$ cat config.mk
export PLATFORM = asap7
export DESIGN_NAME = hex_scroll_ctrl
export DESIGN_NICKNAME = d
export VERILOG_FILES = /design/src/rtl/hex_scroll_ctrl_pkg.sv /design/src/rtl/hex_scroll_ctrl_tick_gen.sv /design/src/rtl/hex_scroll_ctrl.sv
export SDC_FILE = /design/constraint.sdc
export NUM_CORES = 1
export LEC_CHECK = 0
export BUFFER_PORTS_ARGS = -buffer_cell BUFx2_ASAP7_75t_R
export CORE_MARGIN = 1.2
export CORE_UTILIZATION = 59
export CORNER = BC
export DETAILED_ROUTE_END_ITERATION = 8
export GPL_ROUTABILITY_DRIVEN = 0
export HOLD_SLACK_MARGIN = 3.0
export PLACE_DENSITY = 0.82
export SYNTH_ARGS = -nofsm -noshare
export SYNTH_HDL_FRONTEND = slang
export SYNTH_SLANG_ARGS = --single-unit
$ cat constraint.sdc
# times in ps, capacitances in fF
create_clock -name clk -period 290 [get_ports clk]
set_input_delay 14.5 -clock clk [delete_from_list [all_inputs] [get_ports clk]]
set_output_delay 14.5 -clock clk [all_outputs]
set_load 5 [all_outputs]
$ cat src/rtl/hex_scroll_ctrl_pkg.sv
// Shared types and defaults for the hex display scroll controller and its prescaler.
// Holds the controller state encoding and the default geometry and timing.
package hex_disp_pkg;

  typedef enum logic [1:0] {
    IDLE   = 2'd0,
    SCROLL = 2'd1,
    SHOW   = 2'd2
  } state_t;

  localparam int DIGITS_DEF   = 6;
  localparam int TICK_DIV_DEF = 25_000_000;

  localparam logic [DIGITS_DEF-1:0] OFF_ALL = '1;

endpackage

$ cat src/rtl/hex_scroll_ctrl_tick_gen.sv
// Prescaler: counts 0..DIV-1 and pulses tick for the single cycle the count sits at DIV-1.
// A synchronous clear holds the count at zero while no scroll is in progress.
module tick_gen
  import hex_disp_pkg::*;
#(
  parameter int DIV = TICK_DIV_DEF
) (
  input  logic clk,
  input  logic rst,
  input  logic clr,
  output logic tick
);

  localparam int CW = (DIV > 1) ? $clog2(DIV) : 1;
  localparam logic [CW-1:0] LAST = CW'(DIV - 1);

  logic [CW-1:0] cnt;

  // NOTE: sequential state always uses non-blocking (<=) so every flop samples pre-edge values.
  always_ff @(posedge clk or posedge rst) begin
    if (rst) begin
      cnt <= '0;
    end else if (clr || tick) begin
      cnt <= '0;
    end else begin
      cnt <= cnt + CW'(1);
    end
  end

  assign tick = (cnt == LAST);

endmodule

$ cat src/rtl/hex_scroll_ctrl.sv
// Six-digit hex display sequencer: accepts a value over valid/ready, scrolls it in from
// the right one digit per prescaler tick, then holds it with optional leading-zero blanking.
module hex_scroll_ctrl
  import hex_disp_pkg::*;
#(
  parameter int DIGITS   = DIGITS_DEF,
  parameter int TICK_DIV = TICK_DIV_DEF
) (
  input  logic                  clk,
  input  logic                  rst,
  input  logic                  load_valid,
  output logic                  load_ready,
  input  logic [4*DIGITS-1:0]   load_data,
  input  logic                  scroll_en,
  input  logic                  blank_lz,
  output logic [4*DIGITS-1:0]   digit_val,
  output logic [DIGITS-1:0]     digit_off,
  output logic                  busy
);

  localparam int VW    = 4 * DIGITS;
  localparam int IDX_W = $clog2(DIGITS + 1);
  localparam logic [DIGITS-1:0] OFF_ONES = '1;
  localparam logic [IDX_W-1:0]  IDX_LAST = IDX_W'(DIGITS - 1);

  state_t            state;
  logic [VW-1:0]     src;
  logic [IDX_W-1:0]  idx;
  logic              tick;
  logic              accept;
  logic              zero_above;
  logic [DIGITS-1:0] lz_mask;

  assign load_ready = (state != SCROLL);
  assign busy       = (state == SCROLL);
  assign accept     = load_valid && load_ready;

  // The prescaler only runs while scrolling, so every scroll starts from a zero count.
  tick_gen #(
    .DIV (TICK_DIV)
  ) u_tick_gen (
    .clk  (clk),
    .rst  (rst),
    .clr  (state != SCROLL),
    .tick (tick)
  );

  // Digit i goes dark only when it and every digit to its left are zero; digit 0 always shows.
  // NOTE: every variable written here gets a default first, so no latch is inferred.
  always_comb begin
    lz_mask    = '0;
    zero_above = 1'b1;
    for (int i = DIGITS - 1; i >= 1; i--) begin
      zero_above = zero_above && (src[4*i +: 4] == 4'h0);
      lz_mask[i] = zero_above;
    end
  end

  always_ff @(posedge clk or posedge rst) begin
    if (rst) begin
      state     <= IDLE;
      src       <= '0;
      idx       <= '0;
      digit_val <= '0;
      digit_off <= OFF_ONES;
    end else if (accept) begin
      src <= load_data;
      idx <= '0;
      if (scroll_en) begin
        state     <= SCROLL;
        digit_val <= '0;
        digit_off <= OFF_ONES;
      end else begin
        state     <= SHOW;
        digit_val <= load_data;
        digit_off <= '0;
      end
    end else begin
      case (state)
        SCROLL: begin
          if (tick) begin
            // Most significant source digit enters first and walks left on later ticks.
            digit_val <= {digit_val[VW-5:0], src[4*(DIGITS-1-int'(idx)) +: 4]};
            digit_off <= {digit_off[DIGITS-2:0], 1'b0};
            idx       <= idx + IDX_W'(1);
            if (idx == IDX_LAST) begin
              state <= SHOW;
            end
          end
        end
        SHOW: begin
          digit_val <= src;
          digit_off <= blank_lz ? lz_mask : '0;
        end
        default: begin
        end
      endcase
    end
  end

endmodule
==> impl_metrics.toml, run 1 <==
[status]
status = "complete, no violations"

[critical_path]
cpPeakStageDelay_ps = 55
worst_path_max_delay_cell = "DFFASRHQNx1"
end_kind = "flip-flop"
cp.required_ps = 323
crit_path_start_kind = "flip-flop"
worst-setup-path-type = "flip-flop to flip-flop"
r2r_slack_ps = 39
crit_path_max_fanout = 7
cp_cell_sequence = "OR5x2, OR4x2, OR2x2, OR3x2, NAND2x1, AND3x2"
cp_data_arrival_time_ps = 285

[synthesis]
synth.avg_cell_area_um2 = 0.138
synth_cell_type_count = 33
synth_flop_cell = "DFFASRHQNx1"
syn-instance-count = 526
ys_seq_area_share_pct = 44.0
yosys_warnings = 1
synthArstFlopShare_pct = 100
yosys_register_bits = 84
netlist_area_um2 = 72.3

[finish]
n_fill_cell = 648
post-route-util_pct = 72.6
diodes = 0
regArea_um2 = 31.8
drive_above_1_share_pct = 33.7
synthToLayoutAreaGrowth_pct = 19.5
multi_input_area_um2 = 34.8
fin_nets = 737

[timing]
hold_viol_final = 0
slew_viol_final = 0
rsz0062_at_grt = "no"
fmax_mhz = 3980
maxSlewHeadroom_pct = 55.6
setup_tns_ps = 0
timing.final.crit_share_pct = 86.7
tightest_slew_ps = 142
setup_viol = 0
period_needed_ps = 251
fin_ws_ps = 38.6
skew_ps = 3.28

[placement]
pre_cts_ws_ps = 42.4
hpwlAfterDp_um = 1080
portBuffers = 60

[route]
drcViolationCount = 0
ant_nets = 0
drt_first_pass_iters = 4
dr.max_layer_used = "M5"
wl_m2_um = 520
drt_iter0_markers = 245
wl_m4_um = 218
routed_wl_um = 1530
dr_wl_m3_um = 754
routed_via_density = 7.16
num_vias = 5652
post_drt_wl_per_cell_um = 1.94

[clock_tree]
clk_latency_ps = 47
cts.sinks = 84
cts_tree = "done"
clkTransAtPathRegs_ps = 18
clockBufferDepth = 2
cts-root-buf = "BUFx4"
cts-htree-levels = 3
cts_resized = 0
cts_buffers = 9

[floorplanning]
num_rows = 40
core-area_um2 = 119
dieHeight_um = 13.5
start_util_pct = 60.8
die-area_um2 = 181
io_pins = 61
die_w_um = 13.5

[job]
cap_violations = 0

[power]
power_uw = 1720
irDropWorstVdd_v = 0.0141
p_leak_uw = 0.0428
pwr_density_cell_mw_per_mm2 = 19900

[worst_hold_path]
worstHoldPathType = "input port to asynchronous set/reset pin"

[grt]
grt_pass1_vias = 5158
grt_pass1_wl_um = 2500
grt.overflow.total = 0
grt_use_total_pct = 10.5
grt_max_degree = 38
==> per-layer routing <==
layer | vias to the layer above | global-route usage, %
M1 | 2119 | -
M2 | 3031 | 25.6
M3 | 462 | 20.9
M4 | 40 | 2.17
M5 | 0 | 2.68
M6 | 0 | 0
M7 | - | 0
==> final timing paths <==
path / start / endpoint / cells past startpoint
max: u_tick_gen.cnt[0]$_DFF_PP0_ / u_tick_gen.cnt[18]$_DFF_PP0_ / 6
min: rst / u_tick_gen.cnt[21]$_DFF_PP0_ / 3
max reg2reg: u_tick_gen.cnt[0]$_DFF_PP0_ / u_tick_gen.cnt[18]$_DFF_PP0_ / 6
min reg2reg: digit_val[21]$_DFFE_PP0P_ / digit_val[21]$_DFFE_PP0P_ / 1
max in group asynchronous: rst / src[22]$_DFFE_PP0P_ / 4
min in group clk: load_data[3] / digit_val[3]$_DFFE_PP0P_ / 5
==> registers in the layout, summed over array words and instances, names as in the netlist <==
| name | flops |
|---|---|
| u_tick_gen.cnt | 25 |
| state | 2 |
| digit_off | 6 |
| src | 24 |
| idx | 3 |
| digit_val | 24 |
==> what timing repair did <==
action                                 in CTS  in global routing
setup buffers                               0                  0
hold buffers                               49                  0
endpoints found under the hold margin      74                  0
==> area by class of cell <==
| type | count | area share [%] |
|---|---|---|
| Timing Repair Buffer | 126 | 11.1 |
| Multi-Input combinational cell | 336 | 40.2 |
| Sequential cell | 84 | 36.8 |
| Clock buffer | 12 | 1.43 |
| Tap cell | 80 | 2.70 |
| Tie cell | 84 | 4.25 |
| Inverter | 67 | 3.42 |
==> report_power, final <==
part	total [uW]	internal (uW)	switching [uW]
Combinational	759	358	401
Sequential	735	581	154
Clock	230	98.6	131
==> synthesized netlist by cell type (all sizes together), types with 9 or more instances <==
master | number | area (um2)
AND2 | 9 | 0.787
NAND2 | 46 | 4.02
BUF | 38 | 2.78
OA21 | 27 | 2.76
OAI21 | 17 | 1.98
OA211 | 34 | 3.97
AO21 | 20 | 1.75
OR3 | 41 | 3.76
AOI21 | 32 | 3.73
INV | 67 | 2.95
DFFASRHQN | 84 | 31.8
AND3 | 47 | 4.18
AO221 | 21 | 3.06
==> metrics by stage <==
step	instances	hold WS, ps	cell area (um2)
2_1_floorplan	609	19.4	76.0
3_5_place_dp	728	32.2	81.6
4_1_cts	789	3.36	86.4
6_report	789	3.25	86.4
3_3_place_gp	728	32.1	81.6
5_1_grt	789	3.17	86.4
==> critical path, delay by kind of cell, from the launching register on <==
kind	cells	cell delay, ps
AND/OR/NAND/NOR	6	181
flip-flops	1	55
==> cells in the final DEF (no fill, tap or decap), types with 3 or more instances in the layout <==
| cell type | instances |
|---|---|
| OA21x2 | 27 |
| AND2x2 | 9 |
| OR3x4 | 3 |
| BUFx3 | 14 |
| AOI22x1 | 3 |
| OR3x2 | 3 |
| NAND2x1 | 45 |
| AOI21x1 | 32 |
| AND3x1 | 42 |
| BUFx4 | 9 |
| OR3x1 | 35 |
| BUFx2 | 111 |
| TIEHIx1 | 84 |
| OAI21x1 | 17 |
| NOR2x1 | 8 |
| OA211x2 | 34 |
| AO21x1 | 20 |
| AND4x1 | 7 |
| BUFx6f | 3 |
| OA22x2 | 5 |
| DFFASRHQNx1 | 84 |
| AO221x1 | 21 |
| AND3x2 | 5 |
| OR2x2 | 6 |
| INVx1 | 65 |
==> logic make-up (layout without fill, tap and decap cells) <==
| group | after synthesis | count (layout) | share of synthesized area, % |
|---|---|---|---|
| AND/OR/NAND/NOR | 174 | 174 | 22.0 |
| AO/OA/AOI/OAI | 161 | 161 | 25.8 |
| other | 1 | 84 | 0.0605 |
| buffers and inverters | 105 | 205 | 7.92 |
| flip-flops | 84 | 84 | 44.0 |
| XOR/XNOR | 1 | 1 | 0.222 |
Power figures use the tool's default switching activity.
==> run 2: changes to the inputs <==
- CORE_ASPECT_RATIO: not set -> 0.9
==> impl_metrics.toml, run 2 (synthesis gave the netlist of run 1 again) <==
[status]
status = "complete, no violations"

[power]
irDropWorstVdd_v = 0.00687
power_uw = 1800
p_leak_uw = 0.0441
pwr_density_cell_mw_per_mm2 = 20400

[timing]
fmax_mhz = 3910
setup_viol = 0
fin_ws_ps = 34.4
setup_tns_ps = 0
rsz0062_at_grt = "no"
period_needed_ps = 256
hold_viol_final = 0
slew_viol_final = 0
skew_ps = 3.50
tightest_slew_ps = 170
timing.final.crit_share_pct = 88.1
maxSlewHeadroom_pct = 46.7

[floorplanning]
die_w_um = 14.1
die-area_um2 = 182
core-area_um2 = 119
start_util_pct = 60.7
num_rows = 38
io_pins = 61
dieHeight_um = 12.9

[placement]
hpwlAfterDp_um = 1100
pre_cts_ws_ps = 40.6
portBuffers = 60
dp.cells = 725

[clock_tree]
clockBufferDepth = 2
cts_resized = 0
clkTransAtPathRegs_ps = 18
holdBufCountCts = 58
cts-root-buf = "BUFx4"
cts-htree-levels = 3
clk_latency_ps = 49
cts_tree = "done"
postCtsSetupBuffers = 0
cts.sinks = 84
cts_buffers = 9

[finish]
regArea_um2 = 31.8
mostFrequentLayoutCells = "BUFx2, DFFASRHQNx1, TIEHIx1, INVx1, NAND2x1"
fin_cells = 807
layout_commonest_cell = "BUFx2"
multi_input_area_um2 = 34.8
largest_reg_flops = 25
n_fill_cell = 584
diodes = 0
largest_register = "u_tick_gen.cnt"
synthToLayoutAreaGrowth_pct = 21.8
drive_above_1_share_pct = 35.7
top_regs = "u_tick_gen.cnt: 25 flops, digit_val: 24 flops, src: 24 flops"
post-route-util_pct = 74.0
fin_nets = 756

[grt]
grt.overflow.total = 0
grt_pass1_vias = 5275
grt_use_total_pct = 11.3
grt_max_degree = 46
grt_pass1_wl_um = 2640

[critical_path]
timing.rr.end = "digit_off[3]$_DFFE_PP1P_"
cp_data_arrival_time_ps = 291
end_kind = "flip-flop"
worst_path_max_delay_cell = "AO21x1"
crit_path_max_fanout = 21
cpPeakStageDelay_ps = 56
cp_cell_sequence = "NAND2x1, AO21x1, NOR2x1, BUFx3, AOI22x1"
worst-setup-path-type = "flip-flop to flip-flop"
crit_path_start_kind = "flip-flop"
reg2reg_depth = 5
r2r_slack_ps = 34
reg2reg_from = "state[1]$_DFFE_PP0P_"
cp.required_ps = 325

[job]
cap_violations = 0

[worst_hold_path]
worstHoldPathType = "input port to asynchronous set/reset pin"

[route]
drt_first_pass_iters = 4
routed_wl_um = 1670
drt_iter0_markers = 282
wl_m4_um = 238
post_drt_wl_per_cell_um = 2.06
dr_wl_m3_um = 844
routed_via_density = 7.37
ant_nets = 0
wl_m2_um = 545
drcViolationCount = 0
num_vias = 5945
==> run 2: cell types whose count changed in the layout (fill, tap and decap cells not counted), sizes merged <==
cell	delta
BUF	+21
INV	+1
==> run 2: power breakdown <==
part	leakage (uW)	internal (uW)	switching, uW
clock	0.00124	128	148
combinational	0.0331	372	411
sequential	0.00974	581	156
==> run 2: through the flow <==
stage	instance area, um2	hold slack [ps]
after floorplan	76.0	19.4
after global placement	81.6	32.1
after detailed placement	81.6	32.0
after CTS	87.4	3.02
after global routing	88.1	3.16
final	88.1	2.72
==> run 2: final cells by class <==
cell class	instances	share of cell area (%)
Inverter	67	3.36
Tie cell	84	4.17
Sequential cell	84	36.1
Timing Repair Buffer	145	12.5
Clock buffer	14	1.75
Clock inverter	1	0.0828
Tap cell	76	2.52
Multi-Input combinational cell	336	39.5
==> run 2: worst max-delay path by stage <==
stage                           startpoint  depth (start not counted)  slack, ps                            to
2_1_floorplan                          rst                          1         49      digit_off[0]$_DFFE_PP1P_
3_3_place_gp   u_tick_gen.cnt[0]$_DFF_PP0_                          6         45  u_tick_gen.cnt[22]$_DFF_PP0_
3_5_place_dp   u_tick_gen.cnt[0]$_DFF_PP0_                          6         41  u_tick_gen.cnt[20]$_DFF_PP0_
4_1_cts        u_tick_gen.cnt[0]$_DFF_PP0_                          6         38  u_tick_gen.cnt[20]$_DFF_PP0_
5_1_grt               state[0]$_DFFE_PP0P_                          6         27      digit_off[5]$_DFFE_PP1P_
6_report              state[1]$_DFFE_PP0P_                          5         34      digit_off[3]$_DFFE_PP1P_
==> run 2: per-layer routing <==
metal,share of wire [%],track usage [%],vias to the layer above
M1,-,-,2160
M6,0,0,0
M4,14,3.93,46
M5,2.1,2.14,2
M2,33,26.9,3212
M3,51,22.6,525
M7,0,0,-
==> run 2: worst max-delay path: cells and delay by family, from the launching register on <==
family | cells | cell delay, ps
buffers and inverters | 1 | 37
and+or+nand+nor | 2 | 68
DFF | 1 | 54
AOI/OAI and AO/OA | 2 | 75
==> run 3: changes to the inputs <==
- ABC_AREA: not set -> 1
- CORE_UTILIZATION: 59 -> 60
- SLEW_MARGIN: not set -> 20
==> impl_metrics.toml, run 3 <==
[status]
status = "complete, no violations"

[critical_path]
worst_path_max_delay_cell = "DFFASRHQNx1"
cpPeakStageDelay_ps = 54
end_kind = "flip-flop"
cp_data_arrival_time_ps = 288
crit_path_max_fanout = 38
reg2reg_from = "u_tick_gen.cnt[0]$_DFF_PP0_"
crit_start = "u_tick_gen.cnt[0]$_DFF_PP0_"
reg2reg_depth = 9
crit_path_start_kind = "flip-flop"
r2r_slack_ps = 37
worst-setup-path-type = "flip-flop to flip-flop"
cp_cell_sequence = "NOR2x2, NAND2x2, NOR2x1, NAND2x1, NOR2x1, AOI21x1, BUFx6f, NAND3x1, NAND2x1"
crit_end = "digit_val[20]$_DFFE_PP0P_"
timing.rr.end = "digit_val[20]$_DFFE_PP0P_"
cp.required_ps = 325

[timing]
tightest_slew_ps = 118
fmax_mhz = 3960
hold_viol_final = 0
rsz0062_at_grt = "no"
timing.final.crit_share_pct = 87.1
period_needed_ps = 253
setup_viol = 0
slew_viol_final = 0
maxSlewHeadroom_pct = 63.1
skew_ps = 3.79
fin_ws_ps = 37.3
setup_tns_ps = 0

[synthesis]
synthArstFlopShare_pct = 100
synth_commonest_cells = "NAND2x1, DFFASRHQNx1, INVx1"
synth_top_area_cell = "DFFASRHQNx1"
ys_seq_area_share_pct = 40.1
synth_most_common_cell = "NAND2x1"
synth_top_area_share_pct = 40.1
yosys_register_bits = 84
syn-instance-count = 605
synthTopCellsByArea = "DFFASRHQNx1, NAND2x1, NOR2x1, NAND3x1, INVx1"
synth_cell_type_count = 26
synth_flop_cell = "DFFASRHQNx1"
yosys_warnings = 1
synth.avg_cell_area_um2 = 0.131
netlist_area_um2 = 79.4

[clock_tree]
cts-htree-levels = 3
clk_latency_ps = 49
cts_buffers = 9
cts-root-buf = "BUFx4"
cts_tree = "done"
clockBufferDepth = 2
clkTransAtPathRegs_ps = 19
cts.sinks = 84

[finish]
diodes = 0
layout_commonest_cell = "NAND2x1"
n_fill_cell = 636
largest_register = "u_tick_gen.cnt"
fin_nets = 827
largest_reg_flops = 25
mostFrequentLayoutCells = "NAND2x1, BUFx2, DFFASRHQNx1, TIEHIx1, INVx1"
drive_above_1_share_pct = 25.4
top_regs = "u_tick_gen.cnt: 25 flops, digit_val: 24 flops, src: 24 flops"
post-route-util_pct = 74.6
synthToLayoutAreaGrowth_pct = 19.1

[route]
post_drt_wl_per_cell_um = 1.84
drt_first_pass_iters = 4
drt_iter0_markers = 157
num_vias = 5863
ant_nets = 0
drcViolationCount = 0
routed_via_density = 6.65
routed_wl_um = 1630

[floorplanning]
core-area_um2 = 127
die-area_um2 = 193
die_w_um = 14.5
io_pins = 61
num_rows = 39
dieHeight_um = 13.3
start_util_pct = 62.6

[worst_hold_path]
worstHoldPathType = "input port to flip-flop"

[grt]
grt_pass1_vias = 5489
grt.overflow.total = 0
grt_use_total_pct = 10.6
grt_pass1_wl_um = 2690
grt_max_degree = 41

[power]
p_leak_uw = 0.0456
pwr_density_cell_mw_per_mm2 = 26500
power_uw = 2500
irDropWorstVdd_v = 0.00637

[placement]
pre_cts_ws_ps = 52.7
hpwlAfterDp_um = 1190
portBuffers = 60

[job]
cap_violations = 0
## run 3: cell count changes in the layout (fill, tap and decap cells not counted), moves of 17 or more
cell and delta:
AO221x1 -21, AO21x1 +18, NOR2x1 +50, AND3x1 -24
OA211x2 -34, OR3x1 -35, OA21x2 -17, NAND2x1 +81
AND2x2 +27, NAND3x1 +29
## run 3: area by class of cell
class / count / area [um2] / share of cell area, %
inverter: 83 / 3.66 / 3.87
multi-input combinational: 409 / 41.5 / 43.9
sequential: 84 / 31.8 / 33.7
tap: 78 / 2.27 / 2.41
clock buffer: 14 / 1.81 / 1.91
tie: 84 / 3.67 / 3.89
clock inverter: 2 / 0.160 / 0.170
timing repair buffer: 127 / 9.62 / 10.2
## run 3: logic make-up (layout without fill, tap and decap cells)
| group | count (synthesis) | count (layout) | share of synthesized area, % |
|---|---|---|---|
| flip-flops | 84 | 84 | 40.1 |
| XOR/XNOR | 6 | 6 | 1.21 |
| AO/OA/AOI/OAI | 120 | 120 | 16.2 |
| other | 1 | 84 | 0.0551 |
| buffers and inverters | 111 | 226 | 7.66 |
| AND/OR/NAND/NOR | 283 | 283 | 34.8 |
## run 3: layer usage
metal / vias to the layer above / part of all wire [%] / track usage [%] / wire length [um]
M7: - / 0 / 0 / 0
M6: 0 / 0 / 0 / 0
M5: 0 / 3.1 / 3.12 / 50
M4: 48 / 13 / 3.12 / 207
M3: 459 / 47 / 20.2 / 771
M2: 3126 / 37 / 25.7 / 595
M1: 2230 / - / - / -
## run 3: repair_timing
item,in CTS,in global routing
setup buffers,0,0
resized for setup,0,0
endpoints found under the hold margin,65,0
hold buffers,54,0
endpoints found under the setup margin,0,0
## run 3: report_power, final
group          switching, uW  internal [uW]  total (uW)  leakage, uW
Clock                    152            159         312      0.00160
Sequential               164            586         750      0.00919
Combinational            892            549        1440       0.0348
Total                   1210           1290        2500       0.0456
## run 3: worst max-delay path: cells and delay by family, from the launching register on
kind / cells / cell delay [ps]
flip-flops: 1 / 54
AND/OR/NAND/NOR: 7 / 110
AO/OA/AOI/OAI: 1 / 19
buffers and inverters: 1 / 30
## run 3: worst min-delay path by stage
stage / start / to / slack (ps) / cells past startpoint
after floorplan: load_data[2] / src[2]$_DFFE_PP0P_ / 17 / 1
after global placement: load_data[6] / src[6]$_DFFE_PP0P_ / 31 / 2
after detailed placement: load_data[6] / src[6]$_DFFE_PP0P_ / 31 / 2
after CTS: load_data[10] / src[10]$_DFFE_PP0P_ / 6 / 5
after global routing: load_data[10] / src[10]$_DFFE_PP0P_ / 6 / 5
final: load_data[10] / src[10]$_DFFE_PP0P_ / 7 / 5
## run 3: metrics by stage
stage,hold slack (ps),instance area (um2),cells
floorplan,17.4,83.0,688
global placement,31.0,88.6,811
detailed placement,31.1,88.6,811
CTS,5.85,94.6,881
global route,5.62,94.6,881
finish,7.36,94.6,881
